<file path="src/rtl/baud_pkg.sv">
// Shared constants for the baud generator: bus register map and
// parameter legality limits.
package baud_pkg;

    localparam logic [1:0] IOADDR_DIV_LO = 2'b10;
    localparam logic [1:0] IOADDR_DIV_HI = 2'b11;
    localparam logic       IORW_WRITE    = 1'b0;

    localparam int DIV_WIDTH_MIN  = 9;
    localparam int DIV_WIDTH_MAX  = 16;
    localparam int OVERSAMPLE_MIN = 1;
    localparam int OVERSAMPLE_MAX = 256;

    function automatic int os_width(input int os);
        return (os > 1) ? $clog2(os) : 1;
    endfunction

endpackage

</file>
<file path="src/rtl/baud_gen_os_if.sv">
// I/O bus, receiver resync request and tick outputs of the baud generator.
// master = bus side, slave = generator side.
interface baud_gen_os_if;

    logic       iocs;
    logic       iorw;
    logic [1:0] ioaddr;
    logic [7:0] data;
    logic       sync_rx;
    logic       rxenable;
    logic       txenable;
    logic       running;

    modport master (
        output iocs, iorw, ioaddr, data, sync_rx,
        input  rxenable, txenable, running
    );

    modport slave (
        input  iocs, iorw, ioaddr, data, sync_rx,
        output rxenable, txenable, running
    );

endinterface

</file>
<file path="src/rtl/baud_down_counter.sv">
// Loadable down counter with zero flag; load wins over decrement.
module baud_down_counter #(
    parameter int               WIDTH   = 8,
    parameter logic [WIDTH-1:0] RST_VAL = '0
) (
    input  logic             clk,
    input  logic             rst,
    input  logic             load,
    input  logic [WIDTH-1:0] load_val,
    input  logic             dec,
    output logic [WIDTH-1:0] count,
    output logic             zero
);

    logic [WIDTH-1:0] r_count;

    always_ff @(posedge clk) begin
        if (!rst) begin
            r_count <= RST_VAL;
        end else if (load) begin
            r_count <= load_val;
        end else if (dec) begin
            r_count <= r_count - WIDTH'(1);
        end
    end

    assign count = r_count;
    assign zero  = (r_count == '0);

endmodule

</file>
<file path="src/rtl/baud_gen_os.sv">
// Baud-rate generator: divisor-programmed rx oversample tick and tx bit tick,
// atomic two-byte divisor commit, receiver phase resync, idle at divisor 0.
module baud_gen_os
    import baud_pkg::*;
#(
    parameter int DIV_WIDTH   = 16,
    parameter int OVERSAMPLE  = 16,
    parameter int DEFAULT_DIV = 0
) (
    input logic          clk,
    input logic          rst,
    baud_gen_os_if.slave bus
);

    localparam int                   OS_W    = os_width(OVERSAMPLE);
    localparam logic [OS_W-1:0]      OS_TOP  = OS_W'(OVERSAMPLE - 1);
    localparam logic [DIV_WIDTH-1:0] DIV_RST = DIV_WIDTH'(DEFAULT_DIV);

    if (DIV_WIDTH < DIV_WIDTH_MIN || DIV_WIDTH > DIV_WIDTH_MAX ||
        OVERSAMPLE < OVERSAMPLE_MIN || OVERSAMPLE > OVERSAMPLE_MAX)
    begin : g_bad_params
        $error("baud_gen_os: DIV_WIDTH or OVERSAMPLE out of range");
    end

    logic [7:0]           r_lo_hold;
    logic [DIV_WIDTH-1:0] r_div;
    logic                 r_rx;
    logic                 r_tx;

    logic                 w_wr;
    logic                 w_wr_lo;
    logic                 w_commit;
    logic                 w_running;
    logic                 w_sync;
    logic                 w_tick;
    logic [DIV_WIDTH-1:0] w_new_div;
    logic [DIV_WIDTH-1:0] w_cnt;
    logic [DIV_WIDTH-1:0] w_cnt_ld_val;
    logic                 w_cnt_zero;
    logic                 w_cnt_load;
    logic                 w_cnt_dec;
    logic [OS_W-1:0]      w_os;
    logic                 w_os_zero;
    logic                 w_os_load;
    logic                 w_os_dec;
    logic                 w_unused;

    assign w_wr      = bus.iocs & (bus.iorw == IORW_WRITE);
    assign w_wr_lo   = w_wr & (bus.ioaddr == IOADDR_DIV_LO);
    assign w_commit  = w_wr & (bus.ioaddr == IOADDR_DIV_HI);
    assign w_new_div = {bus.data[DIV_WIDTH-9:0], r_lo_hold};
    assign w_running = |r_div;

    // Commit outranks resync; both restart phase, so neither may tick.
    assign w_sync = w_running & bus.sync_rx & ~w_commit;
    assign w_tick = w_running & w_cnt_zero & ~w_commit & ~bus.sync_rx;

    assign w_cnt_load   = w_commit | w_sync | w_tick;
    assign w_cnt_ld_val = w_commit ? w_new_div : r_div;
    assign w_cnt_dec    = w_running & ~w_cnt_zero;

    assign w_os_load = w_commit | w_sync | (w_tick & w_os_zero);
    assign w_os_dec  = w_tick & ~w_os_zero;

    always_ff @(posedge clk) begin
        if (!rst) begin
            r_div     <= DIV_RST;
            r_lo_hold <= '0;
        end else begin
            if (w_commit) r_div <= w_new_div;
            if (w_wr_lo) r_lo_hold <= bus.data;
        end
    end

    always_ff @(posedge clk) begin
        if (!rst) begin
            r_rx <= 1'b0;
            r_tx <= 1'b0;
        end else begin
            r_rx <= w_tick;
            r_tx <= w_tick & w_os_zero;
        end
    end

    baud_down_counter #(
        .WIDTH   (DIV_WIDTH),
        .RST_VAL (DIV_RST)
    ) u_cnt (
        .clk      (clk),
        .rst      (rst),
        .load     (w_cnt_load),
        .load_val (w_cnt_ld_val),
        .dec      (w_cnt_dec),
        .count    (w_cnt),
        .zero     (w_cnt_zero)
    );

    baud_down_counter #(
        .WIDTH   (OS_W),
        .RST_VAL (OS_TOP)
    ) u_os_cnt (
        .clk      (clk),
        .rst      (rst),
        .load     (w_os_load),
        .load_val (OS_TOP),
        .dec      (w_os_dec),
        .count    (w_os),
        .zero     (w_os_zero)
    );

    assign w_unused = ^{w_cnt, w_os};

    assign bus.rxenable = r_rx;
    assign bus.txenable = r_tx;
    assign bus.running  = w_running;

endmodule

</file>
<file path="src/flat_wrapper.sv">
// flat-port wrapper written by rule: the top's interface ports become plain ports
module baud_gen_os_flat import baud_pkg::*;
#(
    parameter int DIV_WIDTH   = 16,
    parameter int OVERSAMPLE  = 16,
    parameter int DEFAULT_DIV = 0
)
  (clk, rst, bus_iocs, bus_iorw, bus_ioaddr, bus_data, bus_sync_rx, bus_rxenable, bus_txenable, bus_running);
  baud_gen_os_if bus_i ();
  input logic clk;
  input logic rst;
  input wire logic [$bits(bus_i.iocs)-1:0] bus_iocs;
  input wire logic [$bits(bus_i.iorw)-1:0] bus_iorw;
  input wire logic [$bits(bus_i.ioaddr)-1:0] bus_ioaddr;
  input wire logic [$bits(bus_i.data)-1:0] bus_data;
  input wire logic [$bits(bus_i.sync_rx)-1:0] bus_sync_rx;
  output wire logic [$bits(bus_i.rxenable)-1:0] bus_rxenable;
  output wire logic [$bits(bus_i.txenable)-1:0] bus_txenable;
  output wire logic [$bits(bus_i.running)-1:0] bus_running;
  assign bus_i.iocs = bus_iocs;
  assign bus_i.iorw = bus_iorw;
  assign bus_i.ioaddr = bus_ioaddr;
  assign bus_i.data = bus_data;
  assign bus_i.sync_rx = bus_sync_rx;
  assign bus_rxenable = bus_i.rxenable;
  assign bus_txenable = bus_i.txenable;
  assign bus_running = bus_i.running;
  baud_gen_os #(.DIV_WIDTH(DIV_WIDTH), .OVERSAMPLE(OVERSAMPLE), .DEFAULT_DIV(DEFAULT_DIV)) u_core (.clk(clk), .rst(rst), .bus(bus_i));
endmodule
</file>
<file path="config.mk">
export PLATFORM = ihp-sg13g2
export DESIGN_NAME = baud_gen_os_flat
export DESIGN_NICKNAME = d
export VERILOG_FILES = /design/src/rtl/baud_pkg.sv /design/src/rtl/baud_gen_os_if.sv /design/src/rtl/baud_down_counter.sv /design/src/rtl/baud_gen_os.sv /design/src/flat_wrapper.sv
export SDC_FILE = /design/constraint.sdc
export NUM_CORES = 1
export LEC_CHECK = 0
export BUFFER_PORTS_ARGS = -buffer_cell sg13g2_buf_4
export CORE_AREA = 20 20 125 128
export DETAILED_ROUTE_END_ITERATION = 8
export DIE_AREA = 0 0 145 148
export GPL_TIMING_DRIVEN = 0
export PLACE_DENSITY = 0.66
export SLEW_MARGIN = 20
export SYNTH_ARGS = -nofsm -noshare
export SYNTH_HDL_FRONTEND = slang
export SYNTH_SLANG_ARGS = --single-unit
</file>
<file path="constraint.sdc">
create_clock -name clk -period 1.5 [get_ports clk]
set_input_delay 0.15 -clock clk [delete_from_list [all_inputs] [get_ports clk]]
set_output_delay 0.15 -clock clk [all_outputs]
set_load 0.02 [all_outputs]
</file>
==> results by group, run 1 <==
Logic synthesis
  – Ys Warns: 1
  – Dominant cell type by area after synthesis: dfrbpq_1
  – Synth area leaders: dfrbpq_1 47%, nand3_1 5.3%, o21ai_1 5.3%
  – Mux contribution to synthesized area: 4.16%
  – Netlist Area Pre-Place: 4800 µm²
  – FF+latch count, synth: 46
  – Area share of xor/xnor cells in the synthesized design: 0%
  – Top FF cell, synth: dfrbpq_1
  – Register area share after synthesis: 47.0%
  – Post-synthesis area per instance: 16.8 µm²
  – Commonest cells post-synth: 46 x dfrbpq_1, 28 x nand3_1, 28 x o21ai_1
  – Post-synth cell types: 34
  – Largest family of logic cells by synthesized area: simple AND/OR/NAND/NOR gates
  – Synthesized instance count: 286
  – Top-count cell post-synth: dfrbpq_1
  – Simple-gate share of the synthesized area: 26.8%
  – Compound-Gate Fraction of Synth Area: 15.7%
  – Synth top area share: 47.0%

Clock tree
  – Worst skew pair latency: 0.24 ns
  – TritonCTS clock tree: built
  – Post-CTS Hold Buffers: 0
  – CTS clk-pin slew, worst paths: 0.05 ns
  – CTS sink cnt: 46
  – H-tree levels: 3
  – Num CTS Buffers: 9
  – Root Buffer: buf_4
  – Max clock buf depth: 2

Setup path
  – Critical path endpoint category: flip-flop
  – Worst path slowest cell: and2_1
  – Crit path depth: 14
  – CP top delay family: buffers and inverters
  – Max incr delay on CP: 0.13 ns
  – Worst path buffer plus inverter count: 9
  – Cells on worst reg2reg path: 7
  – WP data required: 1.61 ns
  – Crit path kind: in -> reg
  – CP Launch Type: input port
  – CP Data Arrival Time: 1.54 ns
  – Crit-path max FO: 8
  – Top cell by count, worst path: buf_4
  – Critical-path cell list: buf_4, buf_2, and2_1, buf_8, buf_4, nand2_1, buf_4, buf_4, buf_4, buf_4, nand2_1, buf_4, a21o_1, nand3_1

Drt
  – DR WL/cell: 26.6 µm
  – Vias per inst: 6.18
  – WL final: 10200 µm
  – TritonRoute pass-1 iters: 4
  – DRT iter0 DRCs: 195
  – # DRC: 0
  – Via count: 2367
  – Post-detailed-route count of antenna-violating nets: 0

Worst hold path
  – Worst hold path cell count: 3
  – Tightest Hold Check Type: in -> reg

Run status
  – Outcome: finished clean

Die
  – I/O pins: 18
  – Die Y: 148 µm
  – Die X: 145 µm
  – Core Box Area: 10700 µm²
  – Tapcell count: 0
  – Initial Utilization: 44.9%
  – Die area: 21500 µm²
  – Cell row count: 27

Finish
  – # diodes: 0
  – Final core occ: 53.7%
  – Nets: 398
  – Layout Cell Area excl Fill: 5730 µm²
  – Fill cells: 605
  – Synth-to-Final Area Change: 19.6%
  – Layout cell share with drive strength beyond 1: 14.9%

Place
  – Dpl cell area: 5500 µm²
  – Port Buffers: 15
  – Place WS: -0.684 ns
  – Dpl hpwl: 8150 µm
  – Final Wtd Congestion: 0.503

Timing
  – Max-fanout violation count: 0
  – Unrepaired setup endpoints after global routing: false
  – Slew Limit Fails: 0
  – Setup slack after layout: 0.0710 ns
  – Setup violations, final: 0
  – Fmax achieved: 700 MHz
  – Rel. slew slack: 88.3%
  – Final Critical Period: 1.43 ns
  – Tcrit/Tclk final: 95.3%
  – Hold Vio Cnt, Final: 0
  – Worst-margin pin slew: 0.293 ns
  – Clock Skews: 0.00968 ns
  – Worst hold slack: 0.0965 ns

Global routing
  – Grt ovf: 0
  – Pin count of the biggest net entering global routing: 9
  – First-pass GRT wire length: 15800 µm
  – Tot GR Track Use: 6.73%
  – Number of global-route vias before repair: 2483
  – Initial antenna violation count: 0

Power and ir drop
  – Leak: 0.338 µW
  – VDD IR max: 3870 µV
  – Power Density: 532 nW/µm²

Flow run
  – Max Cap Viol: 0
==> repair_timing <==
item                                    CTS  global route
endpoints found under the setup margin   29            18
pin swaps                                 1             5
gates resized for setup                   8             6
setup buffers                             1             3
==> through the flow <==
step	TNS, ns	std cells	power (µW)
6_report	0	383	3050
5_1_grt	0	383	3190
4_1_cts	0	380	3020
3_5_place_dp	-12.53	368	2510
3_3_place_gp	0	346	2470
2_1_floorplan	0	331	2310
==> registers in the layout, indices dropped and copies added (netlist names) <==
signal / count
u_core.bus.rxenable: 1
u_core.u_os_cnt.count: 4
u_core.bus.txenable: 1
u_core.r_lo_hold: 8
u_core.u_cnt.count: 16
u_core.r_div: 16
==> cells by family after synthesis <==
family / count (synthesis)
and+or+nand+nor: 130
AOI/OAI and AO/OA: 72
DFF: 46
buffers and inverters: 26
muxes: 11
other: 1
==> layer usage <==
| layer | part of all wire (%) | wire length, µm | global-route usage [%] |
|---|---|---|---|
| Metal5 | 0 | 0 | 0 |
| Metal4 | 5.1 | 516 | 0 |
| Metal3 | 44 | 4530 | 10.7 |
| Metal2 | 51 | 5160 | 17.0 |
==> tightest hold or removal path: cells and delay by family <==
family          cells  cell delay, ns
compound gates      1            0.05
buf+inv             1            0.06
simple gates        1            0.04
==> cells in the final DEF (no fill, tap or decap), drive strengths merged <==
cell type  synthesis  layout
nor4               8       8
nor2              14      14
nand2             26      26
nand3             28      28
inv                7       9
dfrbpq            46      46
and4               2       2
a221oi             9       9
and3               2       2
nor2b              2       2
a21oi             21      21
mux2              11      11
a22oi              3       3
or4                1       1
or3                2       2
and2              17      17
o21ai             28      28
or2                1       1
nand2b             8       8
nor3               7       7
nand4              7       7
a21o              11      11
tiehi              1      46
buf               19      69
nand3b             5       5
==> report_power, final <==
| part | switching [µW] | internal [µW] |
|---|---|---|
| logic | 447 | 327 |
| registers | 46.6 | 1730 |
| clock network | 273 | 225 |
==> final timing paths <==
| kind | startpoint | endpoint | slack (ns) |
|---|---|---|---|
| worst max register to register | u_core.u_cnt.count[0] | u_core.u_cnt.count[6] | 0.09 |
| worst max-delay path | bus_ioaddr[0] | u_core.u_cnt.count[2] | 0.07 |
| worst min register to register | u_core.u_os_cnt.count[1] | u_core.bus.txenable | 0.29 |
| worst min-delay path | bus_data[2] | u_core.r_lo_hold[2] | 0.1 |
==> cell type report <==
type	count	area (µm²)	share of cell area (%)
Sequential cell	46	2250	39.3
Multi-Input combinational cell	213	2250	39.2
Buffer	19	247	4.30
Tie cell	46	334	5.82
Timing Repair Buffer	41	459	8.01
Clock buffer	9	131	2.28
Clock inverter	2	10.9	0.190
Inverter	7	50.8	0.886
Note: power is estimated with default switching activity, not from simulation.
==> run 2, diff against run 1 <==
--- a/config.mk
+++ b/config.mk
@@ -6,9 +6,10 @@
 export NUM_CORES = 1
 export LEC_CHECK = 0
 export BUFFER_PORTS_ARGS = -buffer_cell sg13g2_buf_4
-export CORE_AREA = 20 20 125 128
+export CORE_AREA = 20 20 141 114
+export CTS_BUF_LIST = sg13g2_buf_4
 export DETAILED_ROUTE_END_ITERATION = 8
-export DIE_AREA = 0 0 145 148
+export DIE_AREA = 0 0 161 134
 export GPL_TIMING_DRIVEN = 0
 export PLACE_DENSITY = 0.66
 export SLEW_MARGIN = 20
==> results by group, run 2 (synthesis gave the netlist of run 1 again) <==
Run status
  – Outcome: finished clean

Timing
  – Slew Limit Fails: 0 (unchanged)
  – Hold Vio Cnt, Final: 0 (unchanged)
  – Max-fanout violation count: 0 (unchanged)
  – Clock Skews: 0.00750 ns (-0.00218 ns)
  – Rel. slew slack: 87.0% (-1.3 points)
  – Tcrit/Tclk final: 96.2% (+0.93 points)
  – Unrepaired setup endpoints after global routing: false
  – Final Critical Period: 1.44 ns (+0.0140 ns)
  – Setup violations, final: 0 (unchanged)
  – Worst-margin pin slew: 0.326 ns (+0.0330 ns)
  – Fmax achieved: 693 MHz (-0.97%)

Drt
  – Vias per inst: 6.14 (-0.59%)
  – WL Metal3: 5050 µm (+11%)
  – Highest routed layer: Metal5
  – DRT iter0 DRCs: 109 (-44%)
  – TritonRoute pass-1 iters: 4 (unchanged)
  – Routed Metal4 length: 416 µm (-19%)
  – Post-detailed-route count of antenna-violating nets: 0 (unchanged)
  – # DRC: 0 (unchanged)
  – Via count: 2347 (-0.84%)
  – DRT Metal2 WL: 4790 µm (-7.2%)
  – DR WL/cell: 26.9 µm (+0.78%)
  – WL final: 10300 µm (+0.52%)

Power and ir drop
  – Power Total: 3040 µW (-0.26%)
  – VDD IR max: 6080 µV (+57%)
  – Power Density: 532 nW/µm² (-0.13%)
  – Leak: 0.351 µW (+3.8%)

Die
  – I/O pins: 18 (unchanged)
  – Die area: 21600 µm² (+0.53%)
  – Tapcell count: 0 (unchanged)
  – Core Box Area: 10900 µm² (+2.3%)
  – Cell row count: 24 (-11%)
  – Die Y: 134 µm (-9.5%)
  – Initial Utilization: 43.9% (-1.0 points)
  – Die X: 161 µm (+11%)

Finish
  – Non-filler cells, final: 382 (-0.26%)
  – Synth-to-Final Area Change: 19.4%
  – # diodes: 0 (unchanged)
  – Nets: 397 (-0.25%)
  – Fill cells: 634 (+4.8%)
  – Layout cell share with drive strength beyond 1: 14.9% (+0.039 points)
  – Layout Cell Area excl Fill: 5730 µm² (-0.13%)
  – Commonest cells after routing, fill and taps aside: 46 x dfrbpq_1, 46 x tiehi, 33 x buf_4, 28 x nand3_1, 28 x o21ai_1

Clock tree
  – TritonCTS clock tree: built
  – Num CTS Buffers: 9 (unchanged)
  – Max clock buf depth: 2 (unchanged)
  – CTS sink cnt: 46 (unchanged)
  – Worst skew pair latency: 0.24 ns (about the same)
  – CTS clk-pin slew, worst paths: 0.05 ns (about the same)
  – Root Buffer: buf_4
  – H-tree levels: 3 (unchanged)

Global routing
  – First-pass GRT wire length: 16200 µm (+2.4%)
  – Number of global-route vias before repair: 2406 (-3.1%)
  – Initial antenna violation count: 0 (unchanged)
  – Pin count of the biggest net entering global routing: 9 (unchanged)
  – Tot GR Track Use: 6.75% (+0.016 points)
  – Grt ovf: 0 (unchanged)

Setup path
  – Top cell by count, worst path: o21ai_1
  – Worst path slowest cell: o21ai_1
  – Max incr delay on CP: 0.30 ns (+0.17 ns)
  – WP data required: 1.60 ns (about the same)
  – Crit-path max FO: 8 (unchanged)
  – Worst R2R Setup Slack: 0.06 ns (-0.03 ns)
  – Worst path buffer plus inverter count: 1 (-8)
  – Critical path endpoint category: flip-flop
  – Critical-path cell list: nor3_2, buf_1, nand2_1, o21ai_1, mux2_1, o21ai_1
  – CP top delay family: compound AO/OA/AOI/OAI gates
  – CP Launch Type: flip-flop
  – CP Data Arrival Time: 1.55 ns (about the same)
  – Crit path kind: reg -> reg

Place
  – Placed instance count: 368 (unchanged)
  – Dpl hpwl: 8190 µm (+0.48%)
  – Dpl cell area: 5500 µm² (unchanged)
  – Final Wtd Congestion: 0.477 (-5.2%)
  – Port Buffers: 15 (unchanged)

Flow run
  – Max Cap Viol: 0 (unchanged)

Worst hold path
  – Tightest Hold Check Type: in -> reg
-- run 2: changes by cell type in the layout (fill, tap and decap cells not counted), sizes merged --
cell,change
buf,-1
-- run 2: worst paths after layout --
kind,from,depth (start not counted),to
max,u_core.u_cnt.count[0],6,u_core.u_cnt.count[7]
min reg2reg,u_core.u_os_cnt.count[1],1,u_core.bus.txenable
max reg2reg,u_core.u_cnt.count[0],6,u_core.u_cnt.count[7]
min,bus_data[7],3,u_core.r_lo_hold[7]
-- run 2: report_power, final --
group	internal, µW	total (µW)	switching [µW]
clock network	225	503	278
registers	1730	1780	45.3
logic	319	762	444
-- run 2: per-layer routing --
layer | track usage (%) | vias to the layer above
Metal5 | 0 | -
Metal3 | 11.5 | 83
Metal4 | 0 | 2
Metal1 | - | 1216
Metal2 | 16.0 | 1046
-- run 2: stage by stage --
step	setup TNS [ns]	worst slack [ns]	utilization [%]	hold WS (ns)
after floorplan	0	0.268	-	0.256
after global placement	0	0.0692	48.9	0.274
after detailed placement	-12.48	-0.653	50.3	0.273
after CTS	0	0.00513	52.0	0.0816
after global routing	0	0.0141	52.4	0.0631
final	0	0.0570	52.4	0.0863
-- run 2: repair_timing --
item | 4_1_cts | 5_1_grt
hold buffers | 0 | 0
gates resized for setup | 8 | 7
endpoints found under the setup margin | 28 | 13
pin swaps | 1 | 1
setup buffers | 1 | 2
endpoints found under the hold margin | 0 | 0
-- run 2: cell type report --
class	count	area (µm²)	area share, %
flip-flops and latches	46	2250	39.4
multi-input cells	213	2250	39.3
repair buffers	40	452	7.89
tie cells	46	334	5.83
plain buffers	19	247	4.31
clock buffers	9	131	2.28
inverters	7	50.8	0.887
clock inverters	2	10.9	0.190
-- run 2: worst reg2reg max path: cells and delay by family, from the launching register on --
kind            cells  stage delay, ns
buf+inv             1            0.18
simple gates        2            0.27
flops               1            0.24
compound gates      2            0.40
mux                 1            0.23
==> run 3, diff against run 2 <==
--- a/config.mk
+++ b/config.mk
@@ -12,6 +12,7 @@
 export DIE_AREA = 0 0 161 134
 export GPL_TIMING_DRIVEN = 0
 export PLACE_DENSITY = 0.66
+export SETUP_SLACK_MARGIN = 0.1
 export SLEW_MARGIN = 20
 export SYNTH_ARGS = -nofsm -noshare
 export SYNTH_HDL_FRONTEND = slang
==> results by group, run 3 (synthesis gave the netlist of run 1 again) <==
Setup path
  – Crit path kind: reg -> reg
  – WP data required: 1.63 ns (+0.03 ns)
  – CP Data Arrival Time: 1.49 ns (-0.06 ns)
  – Worst path slowest cell: and4_1
  – Critical-path cell list: nor4_2, and4_1, buf_8, inv_8, buf_16, a221oi_1, buf_2, nand2b_1, mux2_1
  – Crit-path max FO: 7 (-1)
  – Max incr delay on CP: 0.20 ns (-0.10 ns)
  – Critical path endpoint category: flip-flop
  – CP Launch Type: flip-flop

Clock tree
  – Num CTS Buffers: 9 (unchanged)
  – Worst skew pair latency: 0.24 ns (about the same)
  – TritonCTS clock tree: built
  – H-tree levels: 3 (unchanged)
  – CTS sink cnt: 46 (unchanged)
  – CTS clk-pin slew, worst paths: 0.05 ns (about the same)
  – Max clock buf depth: 2 (unchanged)
  – Root Buffer: buf_4

Timing
  – Rel. slew slack: 88.3% (+1.3 points)
  – Hold Vio Cnt, Final: 0 (unchanged)
  – Slew Limit Fails: 0 (unchanged)
  – Unrepaired setup endpoints after global routing: true
  – Max-fanout violation count: 0 (unchanged)
  – Clock Skews: 0.00987 ns (+0.00236 ns)
  – Tcrit/Tclk final: 90.7% (-5.5 points)
  – Final Critical Period: 1.36 ns (-0.0831 ns)
  – Setup violations, final: 0 (unchanged)
  – Fmax achieved: 735 MHz (+6.1%)
  – Worst-margin pin slew: 0.293 ns (-0.0325 ns)

Finish
  – Nets: 406 (+2.3%)
  – # diodes: 0 (unchanged)
  – Commonest cells after routing, fill and taps aside: 46 x tiehi, 43 x dfrbpq_1, 31 x buf_4, 30 x buf_1
  – Fill cells: 620 (-2.2%)
  – Layout cell share with drive strength beyond 1: 16.9% (+2.0 points)
  – Multi-input gate area: 2250 µm² (+0.16%)
  – Synth-to-Final Area Change: 22.6%
  – Final core occ: 53.8% (+1.4 points)
  – Non-filler cells, final: 391 (+2.4%)
  – Sequential Area: 2260 µm² (+0.24%)
  – Most common cell after layout, fill and taps aside: tiehi
  – Layout Cell Area excl Fill: 5880 µm² (+2.7%)

Die
  – Initial Utilization: 43.9% (unchanged)
  – Die area: 21600 µm² (unchanged)
  – Die Y: 134 µm (unchanged)
  – Tapcell count: 0 (unchanged)
  – Die X: 161 µm (unchanged)
  – Cell row count: 24 (unchanged)
  – Core Box Area: 10900 µm² (unchanged)
  – I/O pins: 18 (unchanged)

Run status
  – Outcome: finished clean

Global routing
  – Most Used Layer, Global Route: Metal2
  – First-pass GRT wire length: 16300 µm (+0.44%)
  – Tot GR Track Use: 6.76% (+0.014 points)
  – Grt ovf: 0 (unchanged)
  – Metal3 Use GR: 11.6% (+0.048 points)
  – GR Util Metal4: 0% (unchanged)
  – GRT Metal2 Usage: 16.0% (unchanged)
  – Initial antenna violation count: 0 (unchanged)
  – Pin count of the biggest net entering global routing: 9 (unchanged)
  – Number of global-route vias before repair: 2435 (+1.2%)

Place
  – Dpl cell area: 5500 µm² (unchanged)
  – Final Wtd Congestion: 0.477 (unchanged)
  – Port Buffers: 15 (unchanged)
  – Placed instance count: 368 (unchanged)
  – Dpl hpwl: 8190 µm (unchanged)

Drt
  – Vias per inst: 6.19 (+0.78%)
  – # DRC: 0 (unchanged)
  – WL final: 10400 µm (+1.8%)
  – DRT iter0 DRCs: 158 (+45%)
  – DR WL/cell: 26.7 µm (-0.57%)
  – Via count: 2421 (+3.2%)
  – Post-detailed-route count of antenna-violating nets: 0 (unchanged)
  – TritonRoute pass-1 iters: 4 (unchanged)

Worst hold path
  – Tightest Hold Check Type: in -> reg

Power and ir drop
  – Leak: 0.346 µW (-1.5%)
  – Power Density: 534 nW/µm² (+0.38%)
  – VDD IR max: 6820 µV (+12%)

Flow run
  – Max Cap Viol: 0 (unchanged)
## run 3: changes by cell type in the layout (fill, tap and decap cells not counted), sizes merged
cell and change:
buf +9
## run 3: critical path: cells and delay by family, from the launching register on
family	cells	cell delay (ns)
buf+inv	4	0.34
simple gates	3	0.46
flops	1	0.19
mux	1	0.11
compound gates	1	0.16
## run 3: routing by layer
metal | vias up | part of all wire, % | routed length, µm
Metal4 | 2 | 2.8 | 297
Metal5 | - | 0.019 | 2
Metal2 | 1108 | 49 | 5070
Metal1 | 1233 | - | -
Metal3 | 78 | 49 | 5070
## run 3: timing repair
item                                    4_1_cts  5_1_grt
setup buffers                                 4        8
hold endpoints to repair                      0        0
hold buffers                                  0        0
pin swaps                                     4        9
gates resized for setup                      14       15
endpoints found under the setup margin       30       20
## run 3: per-stage QoR
| step | hold WS (ns) | setup TNS [ns] | power (µW) | setup WS, ns |
|---|---|---|---|---|
| after floorplan | 0.256 | 0 | 2310 | 0.268 |
| after global placement | 0.274 | 0 | 2470 | 0.0692 |
| after detailed placement | 0.273 | -12.48 | 2510 | -0.653 |
| after CTS | 0.0816 | 0 | 3040 | 0.103 |
| after global routing | 0.0627 | 0 | 3250 | 0.0858 |
| final | 0.0854 | 0 | 3140 | 0.140 |
## run 3: report_power, final
group          internal [µW]  total, µW  switching (µW)
Combinational            381        847             466
Clock                    225        509             284
Sequential              1730       1780            46.2
Total                   2340       3140             797
## run 3: final timing paths
kind	from	end	slack (ns)	cells after the start
hold reg to reg	u_core.u_os_cnt.count[1]	u_core.bus.txenable	0.30	1
setup reg to reg	u_core.r_div[15]	u_core.u_os_cnt.count[3]	0.14	9
setup / recovery	u_core.r_div[15]	u_core.u_os_cnt.count[3]	0.14	9
hold / removal	bus_data[7]	u_core.r_lo_hold[7]	0.09	3
## run 3: final cells by class
cell class              count  area share, %
inverters                   7          0.864
plain buffers              19           4.20
clock inverters             2          0.185
tie cells                  46           5.68
clock buffers               9           2.22
flip-flops and latches     46           38.4
repair buffers             49           10.1
multi-input cells         213           38.3
